[src/rtl/morse_pkg.sv]
// Shared definitions for the Morse transmitter and receiver: character
// codes, encoded-pattern layout, Morse timing in units, and TX FSM states.
package morse_pkg;

  // Character code space shared with morse_rx.
  localparam logic [5:0] CODE_A         = 6'd0;
  localparam logic [5:0] CODE_0         = 6'd26;
  localparam logic [5:0] CODE_SPACE     = 6'd36;
  localparam logic [5:0] CODE_MAX_VALID = 6'd36;

  // Encoded character: len symbols held right-aligned in bits, sent
  // from bits[len-1] down to bits[0]; 1 = dash, 0 = dot.
  typedef struct packed {
    logic [2:0] len;
    logic [4:0] bits;
  } morse_pattern_t;

  // Phase lengths in Morse units.
  localparam logic [2:0] DOT_UNITS      = 3'd1;
  localparam logic [2:0] DASH_UNITS     = 3'd3;
  localparam logic [2:0] SYM_GAP_UNITS  = 3'd1;
  localparam logic [2:0] CHAR_GAP_UNITS = 3'd3;
  localparam logic [2:0] WORD_GAP_UNITS = 4'd4;

  typedef enum logic [2:0] {
    ST_IDLE,
    ST_LOAD,
    ST_MARK,
    ST_SYM_GAP,
    ST_CHAR_GAP,
    ST_WORD_GAP
  } tx_state_t;

  // Symbol selected by a 1-based pointer; pointer 0 (nothing left) reads
  // as a dot so the lookup never indexes outside the pattern.
  function automatic logic sym_is_dash(input logic [4:0] bits,
                                       input logic [2:0] ptr);
    logic dash;
    dash = 1'b0;
    for (int i = 0; i < 5; i++) begin
      if (ptr == 3'(i + 1)) dash = bits[i];
    end
    return dash;
  endfunction

  // Mark length for one symbol.
  function automatic logic [2:0] mark_units(input logic dash);
    return dash ? DASH_UNITS : DOT_UNITS;
  endfunction

endpackage

[src/rtl/morse_encode_rom.sv]
// Combinational character-code to Morse-pattern lookup. Codes above
// CODE_MAX_VALID report o_valid = 0; the space code is valid with len 0.
module morse_encode_rom
  import morse_pkg::*;
(
  input  logic [5:0]     i_code,
  output morse_pattern_t o_pattern,
  output logic           o_valid
);

  // Pattern table: {len, bits} with bits right-aligned, 1 = dash.
  always_comb begin
    // NOTE: every output gets a default before the case so no path leaves
    // it unassigned; otherwise synthesis infers a latch.
    o_pattern = '0;
    o_valid   = (i_code <= CODE_MAX_VALID);
    case (i_code)
      CODE_A:     o_pattern = {3'd2, 5'b00001}; // A .-
      6'd1:       o_pattern = {3'd4, 5'b01000}; // B -...
      6'd2:       o_pattern = {3'd4, 5'b01010}; // C -.-.
      6'd3:       o_pattern = {3'd3, 5'b00100}; // D -..
      6'd4:       o_pattern = {3'd1, 5'b00000}; // E .
      6'd5:       o_pattern = {3'd4, 5'b00010}; // F ..-.
      6'd6:       o_pattern = {3'd3, 5'b00110}; // G --.
      6'd7:       o_pattern = {3'd4, 5'b00000}; // H ....
      6'd8:       o_pattern = {3'd2, 5'b00000}; // I ..
      6'd9:       o_pattern = {3'd4, 5'b00111}; // J .---
      6'd10:      o_pattern = {3'd3, 5'b00101}; // K -.-
      6'd11:      o_pattern = {3'd4, 5'b00100}; // L .-..
      6'd12:      o_pattern = {3'd2, 5'b00011}; // M --
      6'd13:      o_pattern = {3'd2, 5'b00010}; // N -.
      6'd14:      o_pattern = {3'd3, 5'b00111}; // O ---
      6'd15:      o_pattern = {3'd4, 5'b00110}; // P .--.
      6'd16:      o_pattern = {3'd4, 5'b01101}; // Q --.-
      6'd17:      o_pattern = {3'd3, 5'b00010}; // R .-.
      6'd18:      o_pattern = {3'd3, 5'b00000}; // S ...
      6'd19:      o_pattern = {3'd1, 5'b00001}; // T -
      6'd20:      o_pattern = {3'd3, 5'b00001}; // U ..-
      6'd21:      o_pattern = {3'd4, 5'b00001}; // V ...-
      6'd22:      o_pattern = {3'd3, 5'b00011}; // W .--
      6'd23:      o_pattern = {3'd4, 5'b01001}; // X -..-
      6'd24:      o_pattern = {3'd4, 5'b01011}; // Y -.--
      6'd25:      o_pattern = {3'd4, 5'b01100}; // Z --..
      CODE_0:     o_pattern = {3'd5, 5'b11111}; // 0 -----
      6'd27:      o_pattern = {3'd5, 5'b01111}; // 1 .----
      6'd28:      o_pattern = {3'd5, 5'b00111}; // 2 ..---
      6'd29:      o_pattern = {3'd5, 5'b00011}; // 3 ...--
      6'd30:      o_pattern = {3'd5, 5'b00001}; // 4 ....-
      6'd31:      o_pattern = {3'd5, 5'b00000}; // 5 .....
      6'd32:      o_pattern = {3'd5, 5'b10000}; // 6 -....
      6'd33:      o_pattern = {3'd5, 5'b11000}; // 7 --...
      6'd34:      o_pattern = {3'd5, 5'b11100}; // 8 ---..
      6'd35:      o_pattern = {3'd5, 5'b11110}; // 9 ----.
      CODE_SPACE: o_pattern = {3'd0, 5'b00000}; // word space, no symbols
      default:    o_pattern = '0;
    endcase
  end

endmodule

[src/rtl/morse_tx.sv]
// Morse transmitter: accepts one character code per valid/ready handshake
// and keys it out with standard timing (dot 1, dash 3, symbol gap 1,
// character gap 3, word gap 4 units). All outputs are registered.
module morse_tx
  import morse_pkg::*;
#(
  parameter int UNIT_CYCLES = 10_000_000
) (
  input  logic       clk_100MHz,
  input  logic       reset,
  input  logic [5:0] char_data,
  input  logic       char_valid,
  output logic       char_ready,
  output logic       key_out,
  output logic       busy,
  output logic       tx_done,
  output logic       char_err
);

  localparam int               CYC_W    = (UNIT_CYCLES > 1) ? $clog2(UNIT_CYCLES) : 1;
  localparam logic [CYC_W-1:0] CYC_LAST = CYC_W'(UNIT_CYCLES - 1);

  tx_state_t        r_state;
  tx_state_t        w_next_state;
  logic [5:0]       r_code;
  logic [4:0]       r_bits;
  logic [2:0]       r_ptr;
  logic [2:0]       w_ptr_next;
  logic [CYC_W-1:0] r_cyc;
  logic [2:0]       r_units;
  logic [2:0]       w_units_load;
  logic             w_tick;
  logic             w_phase_end;
  logic             w_accept;
  logic             w_tx_done_next;
  logic             w_err_next;
  logic             r_key;
  logic             r_busy;
  logic             r_ready;
  logic             r_tx_done;
  logic             r_err;
  morse_pattern_t   w_rom_pattern;
  logic             w_rom_valid;

  morse_encode_rom u_rom (
    .i_code    (r_code),
    .o_pattern (w_rom_pattern),
    .o_valid   (w_rom_valid)
  );

  assign w_accept    = (r_state == ST_IDLE) && char_valid && r_ready;
  assign w_tick      = (r_cyc == CYC_LAST);
  assign w_phase_end = w_tick && (r_units == 3'd1);

  // State register plus the latched code and pattern bits.
  always_ff @(posedge clk_100MHz) begin
    // NOTE: sequential state uses non-blocking assignments so every
    // register samples the pre-edge values of the others.
    if (reset) begin
      r_state <= ST_IDLE;
      r_code  <= '0;
      r_bits  <= '0;
      r_ptr   <= '0;
    end else begin
      r_state <= w_next_state;
      r_ptr   <= w_ptr_next;
      if (w_accept) r_code <= char_data;
      if (r_state == ST_LOAD) r_bits <= w_rom_pattern.bits;
    end
  end

  // Next-state logic: phase sequencing, phase lengths and pulse requests.
  always_comb begin
    w_next_state   = r_state;
    w_units_load   = '0;
    w_ptr_next     = r_ptr;
    w_tx_done_next = 1'b0;
    w_err_next     = 1'b0;
    unique case (r_state)
      ST_IDLE: begin
        if (w_accept) w_next_state = ST_LOAD;
      end
      ST_LOAD: begin
        if (!w_rom_valid) begin
          w_err_next   = 1'b1;
          w_next_state = ST_IDLE;
        end else if (r_code == CODE_SPACE) begin
          w_next_state = ST_WORD_GAP;
          w_units_load = WORD_GAP_UNITS;
        end else begin
          w_next_state = ST_MARK;
          w_ptr_next   = w_rom_pattern.len;
          w_units_load = mark_units(sym_is_dash(w_rom_pattern.bits,
                                                w_rom_pattern.len));
        end
      end
      ST_MARK: begin
        if (w_phase_end) begin
          w_ptr_next = r_ptr - 3'd1;
          if (r_ptr > 3'd1) begin
            w_next_state = ST_SYM_GAP;
            w_units_load = SYM_GAP_UNITS;
          end else begin
            w_next_state = ST_CHAR_GAP;
            w_units_load = CHAR_GAP_UNITS;
          end
        end
      end
      ST_SYM_GAP: begin
        if (w_phase_end) begin
          w_next_state = ST_MARK;
          w_units_load = mark_units(sym_is_dash(r_bits, r_ptr));
        end
      end
      ST_CHAR_GAP, ST_WORD_GAP: begin
        if (w_phase_end) begin
          w_next_state   = ST_IDLE;
          w_tx_done_next = 1'b1;
        end
      end
      default: w_next_state = ST_IDLE;
    endcase
  end

  // Unit timing: cycle counter wraps every UNIT_CYCLES, unit counter counts
  // the remaining units of the current phase; both restart on phase entry.
  always_ff @(posedge clk_100MHz) begin
    if (reset) begin
      r_cyc   <= '0;
      r_units <= '0;
    end else if (w_next_state == ST_IDLE || w_next_state == ST_LOAD) begin
      r_cyc   <= '0;
      r_units <= '0;
    end else if (w_next_state != r_state) begin
      r_cyc   <= '0;
      r_units <= w_units_load;
    end else if (w_tick) begin
      r_cyc   <= '0;
      r_units <= r_units - 3'd1;
    end else begin
      r_cyc   <= r_cyc + 1'b1;
    end
  end

  // Registered outputs derived from the state being entered.
  always_ff @(posedge clk_100MHz) begin
    if (reset) begin
      r_key     <= 1'b0;
      r_busy    <= 1'b0;
      r_ready   <= 1'b0;
      r_tx_done <= 1'b0;
      r_err     <= 1'b0;
    end else begin
      r_key     <= (w_next_state == ST_MARK);
      r_busy    <= (w_next_state != ST_IDLE);
      r_ready   <= (w_next_state == ST_IDLE);
      r_tx_done <= w_tx_done_next;
      r_err     <= w_err_next;
    end
  end

  assign char_ready = r_ready;
  assign key_out    = r_key;
  assign busy       = r_busy;
  assign tx_done    = r_tx_done;
  assign char_err   = r_err;

endmodule

[config.mk]
export PLATFORM = ihp-sg13g2
export DESIGN_NAME = morse_tx
export DESIGN_NICKNAME = d
export VERILOG_FILES = /design/src/rtl/morse_pkg.sv /design/src/rtl/morse_encode_rom.sv /design/src/rtl/morse_tx.sv
export SDC_FILE = /design/constraint.sdc
export NUM_CORES = 1
export LEC_CHECK = 0
export ABC_CLOCK_PERIOD_IN_PS = 2460
export BUFFER_PORTS_ARGS = -buffer_cell sg13g2_buf_2
export CAP_MARGIN = 0
export CORE_UTILIZATION = 40
export DETAILED_ROUTE_END_ITERATION = 10
export MAX_ROUTING_LAYER = Metal4
export PLACE_DENSITY = 0.62
export SYNTH_ARGS = -nofsm -noshare
export SYNTH_HDL_FRONTEND = slang
export SYNTH_SLANG_ARGS = --single-unit
[constraint.sdc]
create_clock -name clk_100MHz -period 2.46 [get_ports clk_100MHz]
set_clock_uncertainty 0.15 [all_clocks]
set_input_delay 0.246 -clock clk_100MHz [delete_from_list [all_inputs] [get_ports clk_100MHz]]
set_output_delay 0.246 -clock clk_100MHz [all_outputs]
set_load 0.02 [all_outputs]
## Yosys cells after proc, flatten, opt, wreduce, memory -nomap -nowiden

Memory sizes are Yosys's and may differ from the RTL's. A register that Yosys moved wholly into a read port is not among the register bits.
Cells that the tools add are included.

| storage, ports and cells | value |
|---|---|
| memories kept | 1 |
| logic and storage cells | 99 |
| output and inout bits | 5 |
| bits in registers | 49 |
| ROM bits | 512 |

| operators by class | value |
|---|---|
| reduce and logical (&&, ||, !) cells | 15 |
| $lt $le $gt $ge | 2 |
| eq/ne operators | 24 |
| add/subtract/negate cells | 3 |
| mux-type cells | 41 |
| bitwise logic cells | 2 |

Memories:

| name | depth | width | rd ports | clocked after memory_dff | write ports | RTL line | RTL |
|---|---|---|---|---|---|---|---|
| (no name shown) | 64 | 8 | 1 | 1 | 0 | morse_encode_rom.sv:17 | `case (i_code)` |

Operators by type and width:

| cell | number |
|---|---|
| $mux 3 | 14 |
| $add 24x1->24 const B | 1 |
| $eq 24x24->1 const B | 1 |
| $eq 3x2->1 const B | 7 |
| $eq 3x3->1 const B | 6 |
| $mux 1 | 17 |
| $eq 3x1->1 const B | 5 |
| $pmux 3 s5 | 1 |
| $mux 6 | 2 |
| $mux 2 | 5 |
| $pmux 3 s3 | 1 |
| $reduce_or 2->1 | 4 |
| $eq 6x6->1 const B | 1 |
| $le 6x6->1 const B | 1 |
| $logic_not 3->1 | 2 |
| $ne 2x2->1 const B | 3 |
| $pmux 3 s2 | 1 |
| $sub 3x1->3 const B | 2 |
| $reduce_and 4->1 | 1 |
| $reduce_bool 2->1 | 2 |
| $reduce_or 4->1 | 1 |
| $gt 3x1->1 const B | 1 |
| $logic_and 1x1->1 | 3 |
| $ne 3x3->1 | 1 |
| other kinds (3) | 4 |

## Depth between registers and ports, before layout

Gate-level depths: netlist (run 1).

| depth | value |
|---|---|
| depth in word-level cells | 14 |
| depth in mapped cells | 12 |
| mapped depth without buffers | 9 |

## Modules after synthesis

Synthesis (run 1) repeated with hierarchy kept, for this count alone.

| unflattened totals | value |
|---|---|
| cells, all modules | 388 |
| area total of the unflattened synthesis | 5,916.5 um^2 |

By module, submodules not included:

| module | cells each | area each (um^2) | times used | sequential area each (um^2) |
|---|---|---|---|---|
| morse_tx | 297 | 4,989.4 | 1 | 2,400.5 |
| morse_encode_rom | 91 | 927.1 | 1 | 0.0 |

## Worst setup path after synthesis (run 1)

Ideal clock, no wire load.

| timing | value |
|---|---|
| path kind | reg-to-reg |
| from | register r_cyc[0] |
| to | register r_cyc[12] |
| slack | 0.512 ns |
| stages on the path, launching flop included | 12 |
| data required time | 2.190 ns |
| arrival | 1.678 ns |
| cell sequence | dfrbpq_1 > buf_8 > and4_1 > buf_8 > nand4_1 > nor4_2 > a221oi_1 > nor4_2 > nand3b_1 > buf_8 > buf_16 > nor2_2 |

| on the way | value |
|---|---|
| word-level cells in the longest chain between the ends | 7 |
| elaborated cells between the ends (all ways) | 12 |
| classes of those cells | 1 x add/sub; 3 x eq/ne; 4 x mux; 4 x reduce/logical |

RTL lines:

| item | RTL line | RTL |
|---|---|---|
| from (decl) | morse_tx.sv:29 | `logic [CYC_W-1:0] r_cyc;` |
| from (signal assigned) | morse_tx.sv:141 | `r_cyc <= r_cyc + 1'b1;` |
| $eq 24x24->1 | morse_tx.sv:52 | `assign w_tick = (r_cyc == CYC_LAST);` |
| $logic_and 1x1->1 | morse_tx.sv:53 | `assign w_phase_end = w_tick && (r_units == 3'd1);` |
| $mux 3 (on tied branches) | morse_tx.sv:116, morse_tx.sv:98, morse_tx.sv:110 |  |
| $pmux 3 s5 | morse_tx.sv:79 | `unique case (r_state)` |
| $eq 3x1->1 or $logic_not 3->1 (tied branches) | morse_tx.sv:131 | `end else if (w_next_state == ST_IDLE \|\| w_next_state == ST_LOAD) begin` |
| $logic_or 1x1->1 | morse_tx.sv:131 |  |
| $reduce_or 4->1 (no line) | n/a |  |

Several ways; a longest one is shown, not always the timed one.
A chain may end at the register's enable or synchronous reset.

## Worst setup path after layout (run 1)

| timing | value |
|---|---|
| from | register r_cyc[0] |
| to | register r_cyc[3] |

Same word-level chain as after synthesis.

==> run_results.csv, run 1 <==
group,metric,value,unit
sta,clock.fmax,448.9,MHz
sta,min_period,2.228,ns
worst_setup_path,worstPathCellList,"and4_1 > nand4_1 > nor4_2 > a21o_1 > nor4_2 > nand3b_1 > buf_2 > nor2_1",
grt,grt_use_total,0.08300,
clocking,clk_pin_slew,0.03,ns
routing,wl_per_cell,21.40,um
clocking,ctsHtreeMaxLevel,4,
worst_setup_path,crit_cells,8,
worst_setup_path,crit_fanout,8,
worst_setup_path,r2r-end,"r_cyc[3]$_SDFF_PP0_",
cells_and_area,n_fill_cell,1079,
worst_setup_path,cpMaxStageDelayCell,"nand3b_1",
routing,dr_wl_metal3,5333,um
die,die_h,166.6,um
cells_and_area,antenna_cells,0,
power_and_ir_drop,p_per_area,305.1,mW/mm2
worst_setup_path,critPathKind,"reg2reg",
yosys,syn_inst,463,
clocking,cts_buffer_depth,2,
yosys,synth.yosys.warnings,1,
cells_and_area,drive_gt1_frac,0.1026,
worst_setup_path,reg2reg_depth,8,
cells_and_area,final_cells,546,
routing,drc,0,
worst_setup_path,cp_slowest_stage_delay,0.35,ns
sta,finalCritPeriodShare,0.9055,
worst_setup_path,rrSetupSlack,0.23,ns
clocking,postCtsSetupBuffers,0,
yosys,synthFlopType,"dfrbpq_1",
sta,finalHoldViolations,0,
routing,num_vias,3265,
sta,relSlewSlack,0.8299,
grt,antenna_found_initial,0,
clocking,cts_root_buffer,"buf_4",
die,die-area,0.02776,mm2
worst_setup_path,path_common_cell,"nor4_2",
power_and_ir_drop,p_int,0.001878,W
sta,drv_fanout,1,
placed_design,gp_congestion,0.5724,
power_and_ir_drop,switchingPower,0.0004300,W
grt,grt_pass1_wl,19350,um
power_and_ir_drop,power.share.clock,0.337,
routing,drtIter0Drc,131,
die,taps,0,
routing,dr_wl_metal4,395,um
worst_setup_path,critPathTopFamily,"simple AND/OR/NAND/NOR gates",
cells_and_area,area.sequential,0.002792,mm2
clocking,cts_buffers,17,
die,start_util,0.4114,
sta,setup_tns,0,ns
routing,wirelength,11680,um
routing,viasPerCell,5.980,
cells_and_area,areaGrowthSynthToFinish,9.217,%
worst_setup_path,cp_num_buf_inv,1,
cells_and_area,nets,550,
sta,setup_viol,0,
yosys,synth.avg_cell_area,14.97,um2
clocking,cts_resized,0,
grt,grt_max_degree,17,
cells_and_area,multi_input_area,0.003482,mm2
yosys,synth_area,0.006929,mm2
grt,overflow,0,
worst_setup_path,crit_path_start_kind,"flip-flop",
clocking,cts_tree,"built",
worst_setup_path,crit_required,2.51,ns
yosys,ys_seq_area_frac,0.4030,
yosys,synth_seq_cells,57,
die,rows,34,
clocking,ctsHoldBuffers,0,
yosys,synth_cell_types,33,
die,die_w,166.6,um
power_and_ir_drop,ir_drop,2.295,mV
worst_setup_path,crit_start,"r_cyc[0]$_SDFF_PP0_",
hold_path,hp-class,"in2reg",
power_and_ir_drop,p_leak,598.4,nW
routing,detail-route-antenna-nets,0,
power_and_ir_drop,swShare,0.1862,
sta,finalMaxSlewViolations,0,
job,cap_viol_max_count,0,
sta,max_slew.worst_pin.slew,0.4265,ns
die,core-area,0.01684,mm2
power_and_ir_drop,comb_power_share,0.090,
worst_setup_path,cp_data_arrival_time,2.28,ns
outcome,violations,"max-fanout violations",
placed_design,port_buffers,13,
sta,rsz0062_at_grt,"no",
clocking,clk_latency,0.33,ns
placed_design,dp_hpwl,8985,um
worst_setup_path,crit_end,"r_cyc[3]$_SDFF_PP0_",
grt,grt_pass1_vias,3368,
worst_setup_path,end_kind,"flip-flop",
worst_setup_path,r2r-start,"r_cyc[0]$_SDFF_PP0_",
clocking,clock_sinks,57,
routing,dr.pass1.iters,4,
routing,wl_metal2,5955,um
power_and_ir_drop,seqPwrFrac,0.573,
outcome,status,"finished, violations left",
placed_design,dp_cells,522,
die,boundaryPins,14,
[worst reg2reg max path: cells and delay by family, from the launching register on]
kind / cells / stage delay, ns
AO/OA/AOI/OAI: 1 / 0.22
buffers and inverters: 1 / 0.23
flip-flops: 1 / 0.24
AND/OR/NAND/NOR: 6 / 1.27
[cell families (layout without fill, tap and decap cells)]
group	Yosys count	count (layout)	share of synthesized area
simple gates	221	221	0.2951
xor+xnor	24	24	0.05028
compound gates	89	89	0.1335
mux	9	9	0.02357
other cells	1	57	0.001047
buf+inv	62	89	0.09349
flops	57	57	0.4030
[cells in the mapped netlist (2+ instances only)]
master	n	area [um2]
nor4_1	7	76.20
nor2_2	20	217.7
nand3b_1	5	63.50
nor4_2	2	43.55
buf_8	10	235.9
and3_1	4	50.80
nor2_1	42	304.8
nand2b_1	10	90.72
or4_2	2	32.66
o21ai_1	34	308.4
a221oi_1	8	116.1
nand2_1	42	304.8
buf_1	22	159.7
mux2_1	9	163.3
xor2_1	13	188.7
a21o_1	15	190.5
buf_16	2	90.72
xnor2_1	11	159.7
nand3_1	20	181.4
nand4_1	10	108.9
or4_1	4	58.06
and2_1	15	136.1
inv_1	27	147.0
or3_1	7	88.91
a21oi_1	21	190.5
nor3_1	16	145.2
nor2b_1	8	72.58
a22oi_1	11	119.3
dfrbpq_1	57	2792
or2_1	6	54.43
[worst min-delay path by stage]
stage / to / slack [ns] / cells past startpoint / start
2_1_floorplan: r_bits[1]$_SDFFE_PP0P_ / 0.12 / 2 / u_rom.o_pattern[1]$_DFF_P_
3_3_place_gp: r_bits[4]$_SDFFE_PP0P_ / 0.14 / 2 / u_rom.o_pattern[4]$_DFF_P_
3_5_place_dp: r_bits[4]$_SDFFE_PP0P_ / 0.14 / 2 / u_rom.o_pattern[4]$_DFF_P_
4_1_cts: char_ready$_SDFF_PP0_ / 0.03 / 3 / reset
5_1_grt: char_ready$_SDFF_PP0_ / 0.04 / 3 / reset
6_report: char_ready$_SDFF_PP0_ / 0.05 / 3 / reset
[through the flow]
stage                     utilization  power, W  instance area [um2]  hold slack, ns  setup WS [ns]
after floorplan                     -  0.001515                 7336          0.1228         0.5120
after global placement         0.4238  0.001537                 7138          0.1366         0.3261
after detailed placement       0.4238  0.001539                 7138          0.1359         0.2418
after CTS                      0.4494  0.002327                 7568         0.02624         0.2171
after global routing           0.4494  0.002405                 7568         0.03608        0.03121
final                          0.4494  0.002309                 7568         0.05309         0.2325
[registers in the layout, indices dropped and copies added, names as in the netlist]
name / flops
r_cyc: 24
u_rom.o_pattern: 8
r_code: 6
r_bits: 5
r_ptr: 3
r_state: 3
r_units: 3
busy: 1
char_err: 1
char_ready: 1
key_out: 1
tx_done: 1
[cell usage in the layout, fill, tap and decap left out, drive strengths merged]
cell and count:
nand2 42, and3 4, nand3 20, xnor2 11, nor4 9, or2 6, nor2 62, a221oi 8
nand3b 5, a21oi 21, tiehi 57, and2 15, dfrbpq 57, a21o 15, buf 55, xor2 13
inv 34, nor2b 8, nand4 10, o21ai 34, nand2b 10, and4 1, mux2 9, nor3 16
or3 7, a22oi 11, or4 6
[area by class of cell]
class                   instances  share of cell area
repair buffers                 38             0.04004
multi-input cells             343              0.4601
clock buffers                  17             0.05179
inverters                      27             0.01942
flip-flops and latches         57              0.3690
tie cells                      57             0.05466
clock inverters                 7            0.005035
[power groups by stage]
stage	logic, W	clock network (W)	registers (W)
final	0.000208	0.000777	0.00132
after global routing	0.000233	0.000846	0.00133
after CTS	0.000205	0.000799	0.00132
after detailed placement	0.000204	0	0.00134
after global placement	0.000203	0	0.00133
after floorplan	0.000188	0	0.00133
[layer usage]
layer / share of wire / GRT usage
Metal2: 0.51 / 0.1468
Metal3: 0.46 / 0.09749
Metal4: 0.034 / 0
Metal5: 0 / -
No activity file was read; power rests on OpenSTA's default activity.
==> run 2: changes to the inputs <==
--- a/config.mk
+++ b/config.mk
@@ -5,13 +5,13 @@
 export SDC_FILE = /design/constraint.sdc
 export NUM_CORES = 1
 export LEC_CHECK = 0
-export ABC_CLOCK_PERIOD_IN_PS = 2460
+export ABC_CLOCK_PERIOD_IN_PS = 2000
 export BUFFER_PORTS_ARGS = -buffer_cell sg13g2_buf_2
 export CAP_MARGIN = 0
 export CORE_UTILIZATION = 40
 export DETAILED_ROUTE_END_ITERATION = 10
 export MAX_ROUTING_LAYER = Metal4
-export PLACE_DENSITY = 0.62
+export PLACE_DENSITY = 0.64
 export SYNTH_ARGS = -nofsm -noshare
 export SYNTH_HDL_FRONTEND = slang
 export SYNTH_SLANG_ARGS = --single-unit
==> constraint.sdc (replaced) <==
create_clock -name clk_100MHz -period 2 [get_ports clk_100MHz]
set_clock_uncertainty 0.15 [all_clocks]
set_input_delay 0.2 -clock clk_100MHz [delete_from_list [all_inputs] [get_ports clk_100MHz]]
set_output_delay 0.2 -clock clk_100MHz [all_outputs]
set_load 0.02 [all_outputs]
==> run 2 against run 1 <==
The flow still finishes with violations (max-fanout violations). Final cell count grew 5.5%. Combinational power grew 39%. Sequential cell count is the same. Clock power grew 22%. Utilization grew 1.8 points. Non-clock buffer count grew 30. Worst setup slack lost 0.14 ns. Die area is the same. Routed wire length grew 4.6%. Sequential power grew 23%. Critical path type unchanged. Largest cell class unchanged.
==> run_results.csv, run 2 (synthesized netlist as in run 1, its figures left out) <==
group,metric,value,unit
routing,drc,0,
grt,grt_use_total,0.08689,
cells_and_area,largest_reg_flops,24,
sta,setup_viol,0,
clocking,cts_root_buffer,"buf_4",
power_and_ir_drop,comb_power_share,0.101,
worst_setup_path,critPathKind,"reg2reg",
cells_and_area,layout_common_cells,"57 x dfrbpq_1, 57 x tiehi, 44 x buf_1",
sta,max_slew.worst_pin.slew,0.2831,ns
grt,grt_max_degree,17,
worst_setup_path,worstPathCellList,"and3_1 > nand4_1 > buf_1 > nor4_2 > buf_2 > o21ai_1 > nor4_2 > nand3b_1 > buf_1 > buf_8 > nor2_1",
die,rows,34,
cells_and_area,areaGrowthSynthToFinish,13.64,%
sta,min_period,1.908,ns
die,die_w,166.6,um
cells_and_area,final_cells,576,
worst_setup_path,cpMaxStageDelayCell,"dfrbpq_1",
placed_design,port_buffers,13,
worst_setup_path,end_kind,"flip-flop",
cells_and_area,largest_register,"r_cyc",
sta,timing.final.ws_setup,0.09170,ns
cells_and_area,antenna_cells,0,
grt,grt_pass1_vias,3476,
clocking,clock_sinks,57,
worst_setup_path,crit_path_start_kind,"flip-flop",
placed_design,placed_area,0.007357,mm2
routing,drtIter0Drc,241,
clocking,cts_buffers,17,
routing,wirelength,12220,um
sta,finalHoldViolations,0,
power_and_ir_drop,p_per_area,363.4,mW/mm2
die,core-area,0.01684,mm2
hold_path,hp-class,"in2reg",
routing,dr_wl_metal3,5327,um
placed_design,gp_congestion,0.6083,
cells_and_area,nets,580,
cells_and_area,final_area,0.007875,mm2
power_and_ir_drop,p_int,0.002331,W
outcome,status,"finished, violations left",
worst_setup_path,cp_slowest_stage_delay,0.21,ns
sta,relSlewSlack,0.8871,
die,start_util,0.4114,
sta,drv_fanout,1,
outcome,violations,"max-fanout violations",
sta,finalMaxSlewViolations,0,
clocking,cts_tree,"built",
die,boundaryPins,14,
clocking,clk_latency,0.33,ns
grt,grt_pass1_wl,20380,um
placed_design,dp_slack,0.02254,ns
placed_design,dp_hpwl,9372,um
power_and_ir_drop,swShare,0.1853,
routing,dr_wl_metal4,666,um
worst_setup_path,crit_required,2.07,ns
sta,hold_ws,0.07646,ns
die,die_h,166.6,um
clocking,ctsHoldBuffers,0,
placed_design,dp_cells,545,
die,taps,0,
routing,viasPerCell,5.905,
job,cap_viol_max_count,0,
grt,antenna_found_initial,0,
clocking,clk_pin_slew,0.03,ns
die,die-area,0.02776,mm2
sta,clock.fmax,524.0,MHz
power_and_ir_drop,power.share.clock,0.332,
worst_setup_path,crit_fanout,7,
sta,finalCritPeriodShare,0.9542,
power_and_ir_drop,switchingPower,0.0005301,W
clocking,cts_buffer_depth,2,
worst_setup_path,cp_data_arrival_time,1.98,ns
routing,wl_metal2,6228,um
grt,overflow,0,
cells_and_area,drive_gt1_frac,0.1128,
power_and_ir_drop,p_leak,584.2,nW
clocking,ctsHtreeMaxLevel,4,
routing,num_vias,3401,
routing,detail-route-antenna-nets,0,
power_and_ir_drop,seqPwrFrac,0.567,
routing,wl_per_cell,21.22,um
power_and_ir_drop,ir_drop,7.297,mV
routing,dr.pass1.iters,4,
==> run 2: changes by cell type in the layout (fill, tap and decap cells not counted), sizes merged <==
cell / previous run / this run
buf: 55 / 85
==> run 2: repair_timing <==
action                                  in CTS  in global routing
endpoints found under the setup margin       2                 32
setup buffers                                1                  6
pin swaps                                    1                  5
resized for setup                            0                  2
==> run 2: path summary, 6_finish.rpt <==
check,from,endpoint,slack (ns),cells after the start
hold / removal,reset,u_rom.o_pattern[3]$_DFF_P_,0.08,4
setup reg to reg,r_cyc[6]$_SDFF_PP0_,r_cyc[23]$_SDFF_PP0_,0.09,11
setup / recovery,r_cyc[6]$_SDFF_PP0_,r_cyc[23]$_SDFF_PP0_,0.09,11
hold reg to reg,u_rom.o_pattern[1]$_DFF_P_,r_bits[1]$_SDFFE_PP0P_,0.15,2
==> run 2: final cells by class <==
class | count | area (um2)
clock buffers | 17 | 391.9
clock inverters | 7 | 38.10
fillers | 1048 | 8967
inverters | 27 | 147.0
multi-input cells | 343 | 3482
flip-flops and latches | 57 | 2792
tie cells | 57 | 413.7
repair buffers | 68 | 609.6
==> run 2: power groups by stage <==
stage	logic (W)	clock network (W)	registers [W]
floorplan	0.000232	0	0.00163
global placement	0.000275	0	0.00164
detailed placement	0.000278	0	0.00164
CTS	0.000280	0.000979	0.00162
global route	0.000320	0.00104	0.00163
finish	0.000289	0.000951	0.00162
==> run 2: worst max-delay path: cells and delay by family (launching register included) <==
| family | cells | cell delay [ns] |
|---|---|---|
| flip-flops | 1 | 0.21 |
| buffers and inverters | 4 | 0.47 |
| AND/OR/NAND/NOR | 6 | 0.86 |
| AO/OA/AOI/OAI | 1 | 0.11 |
==> run 2: metal layers <==
layer,share of wire,GRT usage,vias up
Metal1,-,-,1794
Metal2,0.51,0.1586,1500
Metal3,0.44,0.09687,107
Metal4,0.054,0.001964,0
Metal5,0,-,-
==> run 2: metrics by stage <==
stage               power [W]  setup TNS (ns)    util
CTS                  0.002881               0  0.4628
finish               0.002861               0  0.4676
global placement     0.001911               0  0.4369
floorplan            0.001863               0       -
detailed placement   0.001915               0  0.4369
global route         0.002981         -0.2237  0.4676
==> run 3: changes to the inputs <==
--- a/config.mk
+++ b/config.mk
@@ -11,7 +11,8 @@
 export CORE_UTILIZATION = 40
 export DETAILED_ROUTE_END_ITERATION = 10
 export MAX_ROUTING_LAYER = Metal4
-export PLACE_DENSITY = 0.64
+export PLACE_DENSITY = 0.65
 export SYNTH_ARGS = -nofsm -noshare
 export SYNTH_HDL_FRONTEND = slang
+export SYNTH_HIERARCHICAL = 1
 export SYNTH_SLANG_ARGS = --single-unit
==> run 3 against run 2 <==
Via count is 15% lower. Sequential cell count is 8 lower. Largest cell class unchanged. Routed wire length shrank 21%. Highest routed layer unchanged. The flow now finishes without violations. Largest power group unchanged. Combinational power fell by 19%. Total power fell by 30%. Utilization rose by 0.52 points. Count of clock-buffer cells in the layout fell by 8. Critical path depth increased by 2. Area after synthesis is 15% lower.
==> run_results.csv, run 3 <==
group,metric,value,unit
power_and_ir_drop,power,0.001999,W
job,cap_viol_max_count,0,
clocking,cts_tree,"built",
sta,setup_tns,0,ns
worst_setup_path,critPathTopFamily,"compound AO/OA/AOI/OAI gates",
worst_setup_path,r2r-start,"r_code[4]$_SDFFE_PP0P_",
sta,finalMaxSlewViolations,0,
yosys,synth_area,0.005917,mm2
routing,viasPerCell,5.836,
hold_path,hp-class,"reg2reg",
hold_path,hold_path_depth,2,
placed_design,port_buffers,13,
sta,finalHoldViolations,0,
hold_path,worstHoldStart,"r_bits[2]$_SDFFE_PP0P_",
clocking,ctsHtreeMaxLevel,3,
grt,grt_pass1_vias,2933,
power_and_ir_drop,p_leak,483.1,nW
yosys,synthFlopType,"dfrbpq_1",
worst_setup_path,crit_fanout,7,
die,die_w,156.6,um
die,die_h,156.6,um
routing,wl_per_cell,19.70,um
clocking,clk_latency,0.24,ns
cells_and_area,areaGrowthSynthToFinish,13.25,%
yosys,synthTopCellsByArea,"dfrbpq_1 41%, nand2_1 4.8%, nor2_2 4.6%, a21oi_1 4.0%, o21ai_1 4.0%",
grt,overflow,0,
clocking,cts_buffers,9,
grt,grt_max_degree,9,
cells_and_area,drive_gt1_frac,0.1481,
clocking,clock_sinks,49,
routing,num_vias,2877,
yosys,yosysMostFrequentCell,"dfrbpq_1",
outcome,status,"finished, final reports clean",
sta,finalCritPeriodShare,0.9157,
grt,antenna_found_initial,0,
die,taps,0,
cells_and_area,layout_common_cells,"49 x tiehi, 45 x dfrbpq_1, 38 x nand2_1",
cells_and_area,reg_top3,"r_cyc x24, r_code x6, r_bits x5",
grt,grt_use_total,0.07737,
routing,detail-route-antenna-nets,0,
power_and_ir_drop,p_per_area,298.3,mW/mm2
sta,setup_viol,0,
cells_and_area,largest_reg_flops,24,
clocking,cts_root_buffer,"buf_4",
yosys,synth_top_area_frac,0.4057,
sta,rsz0062_at_grt,"no",
hold_path,holdPathEnd,"r_bits[2]$_SDFFE_PP0P_",
die,boundaryPins,14,
routing,wirelength,9712,um
sta,max_slew.worst_pin.slew,0.3066,ns
clocking,clk_pin_slew,0.06,ns
worst_setup_path,r2r-end,"r_units[1]$_SDFFE_PP0P_",
worst_setup_path,end_kind,"flip-flop",
worst_setup_path,reg2reg_depth,13,
worst_setup_path,rrSetupSlack,0.17,ns
worst_setup_path,path_common_cell,"o21ai_1",
worst_setup_path,cp_num_buf_inv,3,
worst_setup_path,worstPathCellList,"buf_2 > buf_1 > nand3_1 > o21ai_1 > nand2b_1 > o21ai_1 > buf_2 > mux2_1 > a22oi_1 > o21ai_1 > a22oi_1 > a21o_1 > a221oi_1",
cells_and_area,layout_commonest_cell,"tiehi",
yosys,synth.yosys.warnings,4,
worst_setup_path,crit_cells,13,
yosys,synth_cell_types,38,
die,core-area,0.01417,mm2
worst_setup_path,crit_path_start_kind,"flip-flop",
sta,drv_fanout,0,
die,rows,31,
sta,relSlewSlack,0.8777,
routing,drtIter0Drc,199,
cells_and_area,largest_register,"r_cyc",
power_and_ir_drop,ir_drop,4.975,mV
clocking,cts_buffer_depth,2,
yosys,netlist_top_cells_count,"49 x dfrbpq_1, 39 x nand2_1, 26 x a21oi_1, 26 x o21ai_1",
routing,dr.pass1.iters,4,
worst_setup_path,cp_slowest_stage_delay,0.23,ns
worst_setup_path,cp_data_arrival_time,1.77,ns
grt,grt_pass1_wl,16290,um
worst_setup_path,crit_required,1.94,ns
yosys,ys_seq_area_frac,0.4057,
placed_design,gp_congestion,0.5849,
cells_and_area,antenna_cells,0,
yosys,syn_inst,388,
yosys,synth_seq_cells,49,
sta,min_period,1.831,ns
routing,drc,0,
yosys,synth_top_area_cell,"dfrbpq_1",
die,die-area,0.02453,mm2
cells_and_area,nets,497,
worst_setup_path,critPathKind,"reg2reg",
sta,clock.fmax,546.0,MHz
yosys,synth.avg_cell_area,15.25,um2
worst_setup_path,cpMaxStageDelayCell,"dfrbpq_2",
placed_design,dp_hpwl,7567,um
die,start_util,0.4174,
==> run 3: cell types whose count changed after synthesis, sizes merged, moves of 7 or more <==
cell / before / now
buf: 35 / 18
nand2b: 10 / 26
and2: 15 / 8
o21ai: 34 / 26
nand3: 20 / 13
inv: 27 / 14
a21o: 15 / 6
nor2: 62 / 50
dfrbpq: 57 / 49
==> run 3: worst min-delay path, stage by stage (launching register included) <==
cell,delay [ns]
dfrbpq_1,0.19
nand2_1,0.04
a21oi_1,0.05
==> run 3: what timing repair did <==
action                                  CTS  global route
endpoints found under the setup margin    0            27
setup buffers                             0             7
hold endpoints to repair                 10             0
resized for setup                         0            16
hold buffers                              7             0
==> run 3: logic make-up (layout without fill, tap and decap cells) <==
| family | Yosys count | in the layout | synth area share |
|---|---|---|---|
| multiplexers | 4 | 4 | 0.01227 |
| AO/OA/AOI/OAI | 78 | 78 | 0.1373 |
| flip-flops | 49 | 49 | 0.4057 |
| XOR/XNOR | 23 | 23 | 0.05643 |
| buffers and inverters | 32 | 89 | 0.06685 |
| AND/OR/NAND/NOR | 201 | 201 | 0.3202 |
| other | 1 | 49 | 0.001227 |
==> run 3: final cells by class <==
cell class                      count  area (um2)
Multi-Input combinational cell    306        3137
Inverter                           14       78.02
Clock buffer                        9       130.6
Tie cell                           49       355.6
Timing Repair Buffer               59       553.4
Sequential cell                    49        2408
Clock inverter                      7       38.10
Fill cell                         889        7474
==> run 3: stage by stage <==
stage          instance area (um2)  utilization  cells  setup WS [ns]  hold slack, ns
2_1_floorplan                 6265            -    436         0.1750          0.1193
3_3_place_gp                  6298       0.4443    463        0.02787          0.1357
3_5_place_dp                  6298       0.4443    463        0.03520          0.1450
4_1_cts                       6581       0.4643    486        0.01718          0.1613
5_1_grt                       6701       0.4727    493       0.008405          0.1744
6_report                      6701       0.4727    493         0.1686          0.1593
==> run 3: how the worst max path moves through the flow <==
stage | startpoint | to | slack, ns
after global routing | r_code[3]$_SDFFE_PP0P_ | r_units[1]$_SDFFE_PP0P_ | 0.008
after detailed placement | r_code[3]$_SDFFE_PP0P_ | r_units[1]$_SDFFE_PP0P_ | 0.04
after global placement | r_code[3]$_SDFFE_PP0P_ | r_units[1]$_SDFFE_PP0P_ | 0.03
final | r_code[4]$_SDFFE_PP0P_ | r_units[1]$_SDFFE_PP0P_ | 0.17
after floorplan | r_code[1]$_SDFFE_PP0P_ | r_cyc[21]$_SDFF_PP0_ | 0.18
after CTS | r_code[1]$_SDFFE_PP0P_ | r_units[1]$_SDFFE_PP0P_ | 0.02
==> run 3: where the power goes <==
part	total (W)	switching [W]	internal, W
logic	0.000233	0.000133	0.0000996
registers	0.00136	0.0000149	0.00135
clock network	0.000402	0.000225	0.000177
total	0.00200	0.000373	0.00163
==> run 3: per-layer routing <==
metal / vias to the layer above / global-route usage / routed length [um]
Metal1: 1544 / - / -
Metal2: 1279 / 0.1306 / 4956
Metal3: 54 / 0.09487 / 4550
Metal4: 0 / 0.001674 / 205
Metal5: - / - / 0
